`config.mk`:
```
export PLATFORM = asap7
export DESIGN_NAME = inv_shift_rows_seq
export DESIGN_NICKNAME = d
export VERILOG_FILES = /design/src/rtl/inv_shift_rows_seq.sv
export SDC_FILE = /design/constraint.sdc
export NUM_CORES = 1
export LEC_CHECK = 0
export BUFFER_PORTS_ARGS = -buffer_cell BUFx2_ASAP7_75t_R
export CORE_UTILIZATION = 54
export CORNER = TC
export DETAILED_ROUTE_END_ITERATION = 8
export PLACE_DENSITY = 0.94
export SLEW_MARGIN = 20
export SYNTH_ARGS = -nofsm -noshare
export SYNTH_HDL_FRONTEND = slang
export SYNTH_SLANG_ARGS = --single-unit
```
`constraint.sdc`:
```
# times in ps, capacitances in fF
create_clock -name clk -period 420 [get_ports clk]
set_input_delay 21 -clock clk [delete_from_list [all_inputs] [get_ports clk]]
set_output_delay 21 -clock clk [all_outputs]
set_load 1 [all_outputs]
```
`src/rtl/inv_shift_rows_seq.sv`:
```
// Sequential AES InvShiftRows.
//
// Accepts one 128-bit state in IDLE and then rotates one row per cycle in SHIFT:
// row r is rotated right by r bytes, so output byte c is input byte (c - r) mod 4.
// Row 0 is rewritten unchanged. After the last row the block presents the result
// in DONE until the consumer accepts it.
//
// State layout: row r occupies bits [127-32r : 96-32r].
// Byte c of row r occupies bits [127-32r-8c : 120-32r-8c].
//
// Ports:
//   clk             rising-edge clock
//   n_rst           asynchronous active-low reset
//   clear           synchronous abort back to IDLE (data register holds)
//   in_valid        input_block is valid
//   in_ready        block can accept input (IDLE only)
//   input_block     AES state after ShiftRows
//   out_valid       unshifted_block is valid (DONE only)
//   out_ready       consumer accepts unshifted_block
//   unshifted_block AES state after InvShiftRows (always the data register)
//   busy            high while in SHIFT
module inv_shift_rows_seq #(
    parameter int unsigned NUM_ROWS = 4
) (
    input  logic         clk,
    input  logic         n_rst,
    input  logic         clear,
    input  logic         in_valid,
    output logic         in_ready,
    input  logic [127:0] input_block,
    output logic         out_valid,
    input  logic         out_ready,
    output logic [127:0] unshifted_block,
    output logic         busy
);

    localparam int unsigned ROW_W    = 32;
    localparam logic [1:0]  LAST_ROW = 2'(NUM_ROWS - 1);

    typedef enum logic [1:0] {
        StIdle,
        StShift,
        StDone
    } state_e;

    state_e         state_q, state_d;
    logic [1:0]     row_cnt_q, row_cnt_d;
    logic [127:0]   data_q, data_d;

    // Rotate a 32-bit row right by amt bytes (MSB byte is byte 0).
    function automatic logic [31:0] rot_right_bytes(input logic [31:0] row,
                                                    input logic [1:0]  amt);
        logic [31:0] res;
        case (amt)
            2'd0:    res = row;
            2'd1:    res = {row[7:0],  row[31:8]};
            2'd2:    res = {row[15:0], row[31:16]};
            default: res = {row[23:0], row[31:24]};
        endcase
        return res;
    endfunction

    always_comb begin
        state_d   = state_q;
        row_cnt_d = row_cnt_q;
        data_d    = data_q;

        if (clear) begin
            // Abort wins over everything, including a same-cycle load.
            state_d   = StIdle;
            row_cnt_d = 2'd0;
        end else begin
            unique case (state_q)
                StIdle: begin
                    if (in_valid) begin
                        data_d    = input_block;
                        row_cnt_d = 2'd0;
                        state_d   = StShift;
                    end
                end
                StShift: begin
                    for (int r = 0; r < NUM_ROWS; r++) begin
                        if (row_cnt_q == 2'(r)) begin
                            data_d[127 - ROW_W * r -: ROW_W] =
                                rot_right_bytes(data_q[127 - ROW_W * r -: ROW_W], row_cnt_q);
                        end
                    end
                    // Wraps to 0 after the last row.
                    row_cnt_d = row_cnt_q + 2'd1;
                    if (row_cnt_q == LAST_ROW) begin
                        state_d = StDone;
                    end
                end
                StDone: begin
                    if (out_ready) begin
                        state_d = StIdle;
                    end
                end
                default: begin
                    state_d = StIdle;
                end
            endcase
        end
    end

    always_ff @(posedge clk or negedge n_rst) begin
        if (!n_rst) begin
            state_q   <= StIdle;
            row_cnt_q <= 2'd0;
            data_q    <= 128'h0;
        end else begin
            state_q   <= state_d;
            row_cnt_q <= row_cnt_d;
            data_q    <= data_d;
        end
    end

    assign in_ready        = (state_q == StIdle);
    assign out_valid       = (state_q == StDone);
    assign busy            = (state_q == StShift);
    assign unshifted_block = data_q;

endmodule

```
==> results.ini, run 1 <==
[outcome]
status=complete, no violations

[timing]
final-setup-viol-count=0
grt_setup_unrepaired=no
clock_skew_ps=5.95
relSlewSlack_pct=38.6
finalSetupTns_ps=0
final_hold_viol_count=0
finalCritPeriodShare_pct=91.8
maxSlewViolCount=0
min_period_ps=386
max_freq_mhz=2590
whs_ps=2.73
tightest_slew_ps=196

[cts]
worstSkewPairLatency_ps=84
root_buffer=BUFx4
clk_pin_slew_ps=16
cts_setup_buffers=0
cts_made_buffers=17
cts_sinks=132
cts_hold_buf=184
cts_buffer_depth=2
cts_tree=done
htree_levels=4

[critical_path]
cpMaxStageDelayCell=DFFASRHQNx1
reg2regPathDepth=6
cp_top_family=buffers and inverters
path_class=reg2out
worst-r2r-setup-slack_ps=62
end_kind=output port
path_max_fanout=27
slowest_delay_ps=78
worstReg2RegEnd=unshifted_block[7]$_DFFE_PN0P_
worstReg2RegStart=state_q[0]$_DFFE_PN0P_
path_cells=BUFx3, NAND2x1, INVx2, BUFx6f, BUFx2
start_kind=flip-flop
cp_data_arrival_time_ps=365
cp.required_ps=399
worst-path-buf-inv=4

[floorplanning]
die_h_um=16.7
die_w_um=16.7
row_count=54
die-area_um2=279
start_util_pct=54.8
io_pins=264
core_area_um2=213

[synthesis]
synth_area_um2=117
synth_cell_types=27
ys_warn_count=1
synth-seq-cells=132
netlist_instances=876
syn_area_per_cell_um2=0.133
seq_area_frac_synth_pct=42.8

[worst_hold_path]
hold_end=unshifted_block[52]$_DFFE_PN0P_
min_from=input_block[52]
hold_path_depth=4
hold_path.class=in2reg

[grt]
grt_overflow_total=0
grt_usage_pct=14.4
grt_pass1_wl_um=5280
grt_max_degree=85
grt_pass1_vias=10372

[drt]
dr.pass1.iters=5
drtIter0Drc=406
avgViaCountPerCell=7.37
wire_per_inst_um=2.23
drt.antenna.violating_nets=0
wl_m4_um=515
drcViolationCount=0
dr_wl_m3_um=1790
m2_length_um=998
routed_wl_um=3480
vias=11515

[finish]
areaGrowthSynthToFinish_pct=37.3
drive_above_1_share_pct=49.9
fin_area_um2=160
instances_no_fill=1562
final_nets=1574
mostFrequentLayoutCells=482 x BUFx2, 132 x DFFASRHQNx1, 132 x TIEHIx1, 129 x INVx1, 128 x OA21x2
regArea_um2=50.0
multi_input_area_um2=53.0
layout_commonest_cell=BUFx2
nFillCells=919
diodes=0

[run]
max_cap_violations=0

[placement]
place.gp.congestion=0.560
placed_area_um2=139
port_buffers=263
place_inst=1310
hpwl_um=2080

[power_and_ir_drop]
p_leak_nw=118
vdd_ir_drop_max_v=0.00308
powerDensity_nw_per_um2=8110

cell usage after synthesis (all sizes together):
cell type	count	area [µm²]
AND2	2	0.233
AND3	98	8.57
AND4	15	1.53
AO21	34	2.97
AOI21	2	0.233
AOI211	2	0.350
BUF	89	7.84
DFFASRHQN	132	50.0
INV	134	5.93
NAND2	4	0.350
NOR2	2	0.175
OA21	128	13.1
OA211	36	4.20
OA31	2	0.437
OAI21	32	3.73
OAI22	32	4.67
OR2	15	1.31
OR3	51	4.46
OR4	64	6.53
TIEHI	1	0.0437
XOR2	1	0.160
worst min-delay path, delay by kind of cell:
family                 cells  cell delay, ps
and+or+nand+nor            1              15
buffers and inverters      1              13
AOI/OAI and AO/OA          2              34
worst max-delay path by stage:
| stage | from | slack [ps] | end | cells past startpoint |
|---|---|---|---|---|
| 6_report | state_q[1]$_DFFE_PN0P_ | 34 | busy | 5 |
| 3_5_place_dp | row_cnt_q[0]$_DFFE_PN0P_ | 97 | unshifted_block[53]$_DFFE_PN0P_ | 5 |
| 2_1_floorplan | row_cnt_q[1]$_DFFE_PN0P_ | 171 | unshifted_block[23]$_DFFE_PN0P_ | 7 |
| 3_3_place_gp | row_cnt_q[0]$_DFFE_PN0P_ | 101 | unshifted_block[55]$_DFFE_PN0P_ | 5 |
| 4_1_cts | state_q[1]$_DFFE_PN0P_ | 39 | busy | 5 |
| 5_1_grt | state_q[1]$_DFFE_PN0P_ | 19 | busy | 5 |
routing by layer:
| metal | vias up | track usage (%) | share of wire, % |
|---|---|---|---|
| M6 | 2 | 0 | 0 |
| M2 | 5958 | 31.8 | 29 |
| M5 | 2 | 4.86 | 4.9 |
| M3 | 1299 | 30.2 | 51 |
| M7 | - | 0 | 0 |
| M1 | 4060 | - | - |
| M4 | 194 | 3.53 | 15 |
power breakdown:
group	internal [W]	total [W]	switching, W
registers	0.000418	0.000470	0.0000518
logic	0.000245	0.000467	0.000222
clock network	0.000193	0.000364	0.000170
layout make-up:
type                       instances  area share, %
multi-input combinational        520           33.0
sequential                       132           31.2
timing repair buffer             504           23.4
inverter                         134           3.70
tie                              132           3.60
clock buffer                      19           2.25
tap                              108           1.96
clock inverter                    13          0.900
registers in the layout (all words and copies together) (netlist names):
| name | flops |
|---|---|
| row_cnt_q | 2 |
| state_q | 2 |
| unshifted_block | 128 |
metrics by stage:
stage / utilization, % / setup WS (ps) / total power (W)
after floorplan: - / 171 / 0.000755
after global placement: 65.3 / 101 / 0.000891
after detailed placement: 65.3 / 97.1 / 0.000898
after CTS: 74.0 / 38.5 / 0.00128
after global routing: 75.2 / 18.7 / 0.00134
final: 75.2 / 34.4 / 0.00130
cell families after synthesis:
kind of cell,synth area share [%]
AO/OA/AOI/OAI,25.4
AND/OR/NAND/NOR,19.8
buffers and inverters,11.8
flip-flops,42.8
XOR/XNOR,0.137
other,0.0374
(Power assumes the default switching activity.)
==> run 2: changes to the inputs <==
CORE_ASPECT_RATIO = 1.25   (was not set)
PLACE_DENSITY = 0.82   (was 0.94)
==> results.ini, run 2 (synthesis gave the netlist of run 1 again) <==
[outcome]
status=complete, no violations

[run]
max_cap_violations=0  ; unchanged

[drt]
avgViaCountPerCell=7.11  ; -3.5%
drtIter0Drc=390  ; -3.9%
drcViolationCount=0  ; unchanged
wl_m4_um=433  ; -16%
m2_length_um=981  ; -1.7%
vias=11387  ; -1.1%
drt.antenna.violating_nets=0  ; unchanged
routed_wl_um=3370  ; -3.0%
wire_per_inst_um=2.11  ; -5.4%
dr.pass1.iters=4  ; -1
dr_wl_m3_um=1740  ; -2.7%

[finish]
largest_reg_flops=128  ; unchanged
final_nets=1601  ; +1.7%
instances_no_fill=1601  ; +2.5%
diodes=0  ; unchanged
layout_commonest_cell=BUFx2
final_util_pct=76.9  ; +1.7 points
fin_area_um2=163  ; +1.9%
drive_above_1_share_pct=50.8  ; +0.91 points
areaGrowthSynthToFinish_pct=39.9
mostFrequentLayoutCells=505 x BUFx2, 132 x DFFASRHQNx1, 132 x TIEHIx1, 129 x INVx1, 128 x OA21x2

[floorplanning]
start_util_pct=55.0  ; +0.20 points
row_count=60  ; +11%
core_area_um2=213  ; -0.37%
io_pins=264  ; unchanged
die_w_um=15.2  ; -9.3%
die_h_um=18.4  ; +10%
die-area_um2=280  ; +0.13%

[cts]
root_buffer=BUFx4
cts_made_buffers=17  ; unchanged
worstSkewPairLatency_ps=85  ; about the same
clk_pin_slew_ps=17  ; about the same
htree_levels=4  ; unchanged
cts_resized=0
cts_sinks=132  ; unchanged
cts_buffer_depth=2  ; unchanged
cts_tree=done

[timing]
max_freq_mhz=2730  ; +5.1%
clock_skew_ps=5.52  ; -0.434 ps
final_hold_viol_count=0  ; unchanged
whs_ps=3.10  ; +0.370 ps
final-setup-viol-count=0  ; unchanged
relSlewSlack_pct=43.7  ; +5.1 points
maxSlewViolCount=0  ; unchanged
finalSetupTns_ps=0  ; unchanged
grt_setup_unrepaired=no
tightest_slew_ps=180  ; -16.4 ps
finalCritPeriodShare_pct=87.3  ; -4.5 points
min_period_ps=367  ; -18.8 ps

[worst_hold_path]
min_from=input_block[102]
hold_path_depth=5  ; +1
hold_end=unshifted_block[102]$_DFFE_PN0P_
hold_path.class=in2reg

[power_and_ir_drop]
p_leak_nw=121  ; +2.6%
vdd_ir_drop_max_v=0.00334  ; +8.4%
powerDensity_nw_per_um2=8150  ; +0.50%

[placement]
place.gp.congestion=0.577  ; +3.1%
place_inst=1326  ; +1.2%
hpwl_um=2020  ; -2.7%
port_buffers=263  ; unchanged
placed_area_um2=140  ; +0.38%

[grt]
grt_pass1_vias=10504  ; +1.3%
grt_overflow_total=0  ; unchanged
grt_pass1_wl_um=5190  ; -1.6%
grt_max_degree=68  ; -20%
grt_usage_pct=14.3  ; -0.17 points

[critical_path]
path_class=reg2reg
path_max_fanout=24  ; -11%
worstReg2RegStart=row_cnt_q[1]$_DFFE_PN0P_
start_kind=flip-flop
cp.required_ps=479  ; +80 ps
worst-r2r-setup-slack_ps=53  ; -9 ps
worstReg2RegEnd=unshifted_block[13]$_DFFE_PN0P_
cp_data_arrival_time_ps=426  ; +61 ps
reg2regPathDepth=7  ; +1
end_kind=flip-flop

[run 2: changes by cell type in the layout (fill, tap and decap cells not counted)]
cell          before  now
INVx3              4    1
BUFx10            17   19
INVx6              4    0
CKINVDCx5p33       1    3
BUFx6f             4    3
INVx5              1    5
BUFx3             16   22
INVx4              3    1
BUFx2            482  505
[run 2: metrics by stage]
stage / power [W] / worst slack, ps
finish: 0.00133 / 53.3
global route: 0.00137 / 46.5
CTS: 0.00132 / 63.1
detailed placement: 0.000897 / 85.2
global placement: 0.000893 / 85.8
floorplan: 0.000755 / 171
[run 2: repair_timing]
action                                  in CTS  in global routing
hold buffers                               232                 11
hold endpoints to repair                   148                 20
endpoints found under the setup margin       0                  0
setup buffers                                0                  0
[run 2: worst max-delay path: stages (launching register included)]
cell	delay, ps
DFFASRHQNx1	93
BUFx3	45
OR3x1	36
AOI211x1	24
BUFx3	61
OAI21x1	24
BUFx2	26
OAI22x1	15
[run 2: layout make-up]
type / instances / area, µm²
Multi-Input combinational cell: 520 / 53.0
Sequential cell: 132 / 50.0
Fill cell: 954 / 49.1
Timing Repair Buffer: 531 / 39.3
Inverter: 134 / 5.93
Tie cell: 132 / 5.77
Clock buffer: 22 / 4.33
Tap cell: 120 / 3.50
Clock inverter: 10 / 1.63
[run 2: how the worst max path moves through the flow]
| stage | slack [ps] | startpoint | cells past startpoint | end |
|---|---|---|---|---|
| floorplan | 171 | row_cnt_q[1]$_DFFE_PN0P_ | 7 | unshifted_block[23]$_DFFE_PN0P_ |
| global placement | 86 | row_cnt_q[1]$_DFFE_PN0P_ | 6 | unshifted_block[28]$_DFFE_PN0P_ |
| detailed placement | 85 | row_cnt_q[1]$_DFFE_PN0P_ | 6 | unshifted_block[28]$_DFFE_PN0P_ |
| CTS | 63 | state_q[0]$_DFFE_PN0P_ | 4 | busy |
| global route | 47 | row_cnt_q[1]$_DFFE_PN0P_ | 7 | unshifted_block[28]$_DFFE_PN0P_ |
| finish | 53 | row_cnt_q[1]$_DFFE_PN0P_ | 7 | unshifted_block[13]$_DFFE_PN0P_ |
[run 2: per-layer routing]
layer	share of wire, %	up-vias	GRT usage, %
M7	0	-	0
M1	-	4114	-
M4	13	211	3.88
M3	52	1117	30.0
M5	6.4	0	6.12
M2	29	5945	29.9
M6	0	0	0
[run 2: report_power, final]
group	switching [W]	total [W]	internal, W
Sequential	0.0000526	0.000471	0.000418
Clock	0.000170	0.000395	0.000226
Combinational	0.000219	0.000465	0.000246
==> run 3: changes to the inputs <==
--- a/config.mk
+++ b/config.mk
@@ -11,5 +11,5 @@
 export CORNER = TC
 export DETAILED_ROUTE_END_ITERATION = 8
-export PLACE_DENSITY = 0.82
+export PLACE_DENSITY = 0.87
 export SLEW_MARGIN = 20
 export SYNTH_ARGS = -nofsm -noshare
==> constraint.sdc (replaced) <==
# times in ps, capacitances in fF
create_clock -name clk -period 420 [get_ports clk]
set_input_delay 84 -clock clk [delete_from_list [all_inputs] [get_ports clk]]
set_output_delay 84 -clock clk [all_outputs]
set_load 1 [all_outputs]
==> results.ini, run 3 (synthesis gave the netlist of run 1 again) <==
[finish]
largest_reg_flops=128  ; unchanged
areaGrowthSynthToFinish_pct=24.7
mostFrequentLayoutCells=262 x BUFx2, 132 x DFFASRHQNx1, 132 x TIEHIx1, 129 x INVx1, 128 x OA21x2
drive_above_1_share_pct=41.0  ; -9.8 points
multi_input_area_um2=53.0  ; unchanged
regArea_um2=50.0  ; unchanged
final_util_pct=68.6  ; -8.3 points
final_nets=1356  ; -15%
diodes=0  ; unchanged
nFillCells=1128  ; +18%
layout_commonest_cell=BUFx2

[cts]
root_buffer=BUFx4
cts_setup_buffers=0  ; unchanged
worstSkewPairLatency_ps=84  ; about the same
cts_tree=done
cts_hold_buf=0  ; -100%
cts_buffer_depth=2  ; unchanged
cts_sinks=132  ; unchanged
cts_resized=0  ; unchanged
cts_made_buffers=17  ; unchanged
clk_pin_slew_ps=15  ; about the same
htree_levels=4  ; unchanged

[floorplanning]
die-area_um2=280  ; unchanged
die_w_um=15.2  ; unchanged
start_util_pct=55.0  ; unchanged
io_pins=264  ; unchanged
row_count=60  ; unchanged
core_area_um2=213  ; unchanged
die_h_um=18.4  ; unchanged

[critical_path]
cp_data_arrival_time_ps=309  ; -117 ps
worstReg2RegEnd=unshifted_block[15]$_DFFE_PN0P_
worstReg2RegStart=row_cnt_q[1]$_DFFE_PN0P_
end_kind=output port
reg2regPathDepth=5  ; -2
cp.required_ps=336  ; -143 ps
start_kind=flip-flop
worst-r2r-setup-slack_ps=89  ; +36 ps
path_max_fanout=65  ; +170%
path_class=reg2out

[timing]
finalCritPeriodShare_pct=93.6  ; +6.3 points
final_hold_viol_count=0  ; unchanged
finalSetupTns_ps=0  ; unchanged
maxSlewViolCount=0  ; unchanged
grt_setup_unrepaired=no
tightest_slew_ps=172  ; -8.45 ps
finalWorstSetupSlack_ps=26.9  ; -26.4 ps
min_period_ps=393  ; +26.4 ps
whs_ps=20.5  ; +17.4 ps
max_freq_mhz=2540  ; -6.7%
final-setup-viol-count=0  ; unchanged
relSlewSlack_pct=46.4  ; +2.6 points
clock_skew_ps=5.81  ; +0.294 ps

[drt]
drt.antenna.violating_nets=0  ; unchanged
avgViaCountPerCell=7.38  ; +3.8%
wire_per_inst_um=2.16  ; +2.3%
drtIter0Drc=440  ; +13%
vias=10010  ; -12%
dr_wl_m3_um=1450  ; -17%
dr.pass1.iters=4  ; unchanged
m2_length_um=891  ; -9.2%
routed_wl_um=2920  ; -13%
wl_m4_um=388  ; -10%
drcViolationCount=0  ; unchanged

[power_and_ir_drop]
p_leak_nw=102  ; -15%
vdd_ir_drop_max_v=0.00301  ; -9.9%
power.total_w=0.00127  ; -4.7%
powerDensity_nw_per_um2=8710  ; +6.9%

[worst_hold_path]
hold_path_depth=2  ; -3
min_from=clear
hold_end=state_q[1]$_DFFE_PN0P_
hold_path.class=in2reg

[grt]
grt_pass1_wl_um=4580  ; -12%
grt_overflow_total=0  ; unchanged
grt_usage_pct=12.5  ; -1.7 points
grt_pass1_vias=9087  ; -13%
grt_max_degree=90  ; +32%

[run]
max_cap_violations=0  ; unchanged

[placement]
hpwl_um=2020  ; about the same
place.gp.congestion=0.567  ; -1.8%
port_buffers=263  ; unchanged
post-place-ws_ps=97.0  ; +11.8 ps

[outcome]
status=complete, no violations

[run 3: changes by cell type in the layout (fill, tap and decap cells not counted), sizes merged]
cell	delta
BUF	-249
INV	+4
[run 3: metal layers]
layer | share of wire [%] | vias up | global-route usage (%)
M7 | 0 | - | 0
M6 | 0 | 0 | 0
M5 | 6.7 | 0 | 5.39
M4 | 13 | 186 | 4.12
M3 | 49 | 887 | 25.0
M2 | 30 | 5313 | 27.5
M1 | - | 3624 | -
[run 3: critical path, stage by stage (launching register included)]
cell,delay [ps]
DFFASRHQNx1,91
BUFx6f,46
AND2x2,42
BUFx2,20
[run 3: cell type report]
cell class | count | area share, %
tie | 132 | 3.96
clock inverter | 14 | 1.44
tap | 120 | 2.40
sequential | 132 | 34.3
clock buffer | 18 | 2.45
inverter | 134 | 4.07
multi-input combinational | 520 | 36.4
timing repair buffer | 286 | 15.0
[run 3: stage by stage]
| step | cell area [µm²] | cells |
|---|---|---|
| floorplan | 123 | 1007 |
| global placement | 140 | 1324 |
| detailed placement | 140 | 1324 |
| CTS | 146 | 1356 |
| global route | 146 | 1356 |
| finish | 146 | 1356 |
[run 3: how the worst max path moves through the flow]
stage                        startpoint                         endpoint
2_1_floorplan    state_q[0]$_DFFE_PN0P_                             busy
5_1_grt          state_q[0]$_DFFE_PN0P_                             busy
3_3_place_gp   row_cnt_q[1]$_DFFE_PN0P_   unshifted_block[7]$_DFFE_PN0P_
4_1_cts          state_q[0]$_DFFE_PN0P_                             busy
6_report         state_q[0]$_DFFE_PN0P_                        out_valid
3_5_place_dp   row_cnt_q[1]$_DFFE_PN0P_  unshifted_block[12]$_DFFE_PN0P_
[run 3: report_power, final]
part	switching, W	leakage [nW]	total (W)	internal [W]
sequential	0.0000512	23.2	0.000469	0.000418
combinational	0.000205	72.0	0.000424	0.000220
clock	0.000179	7.16	0.000376	0.000197
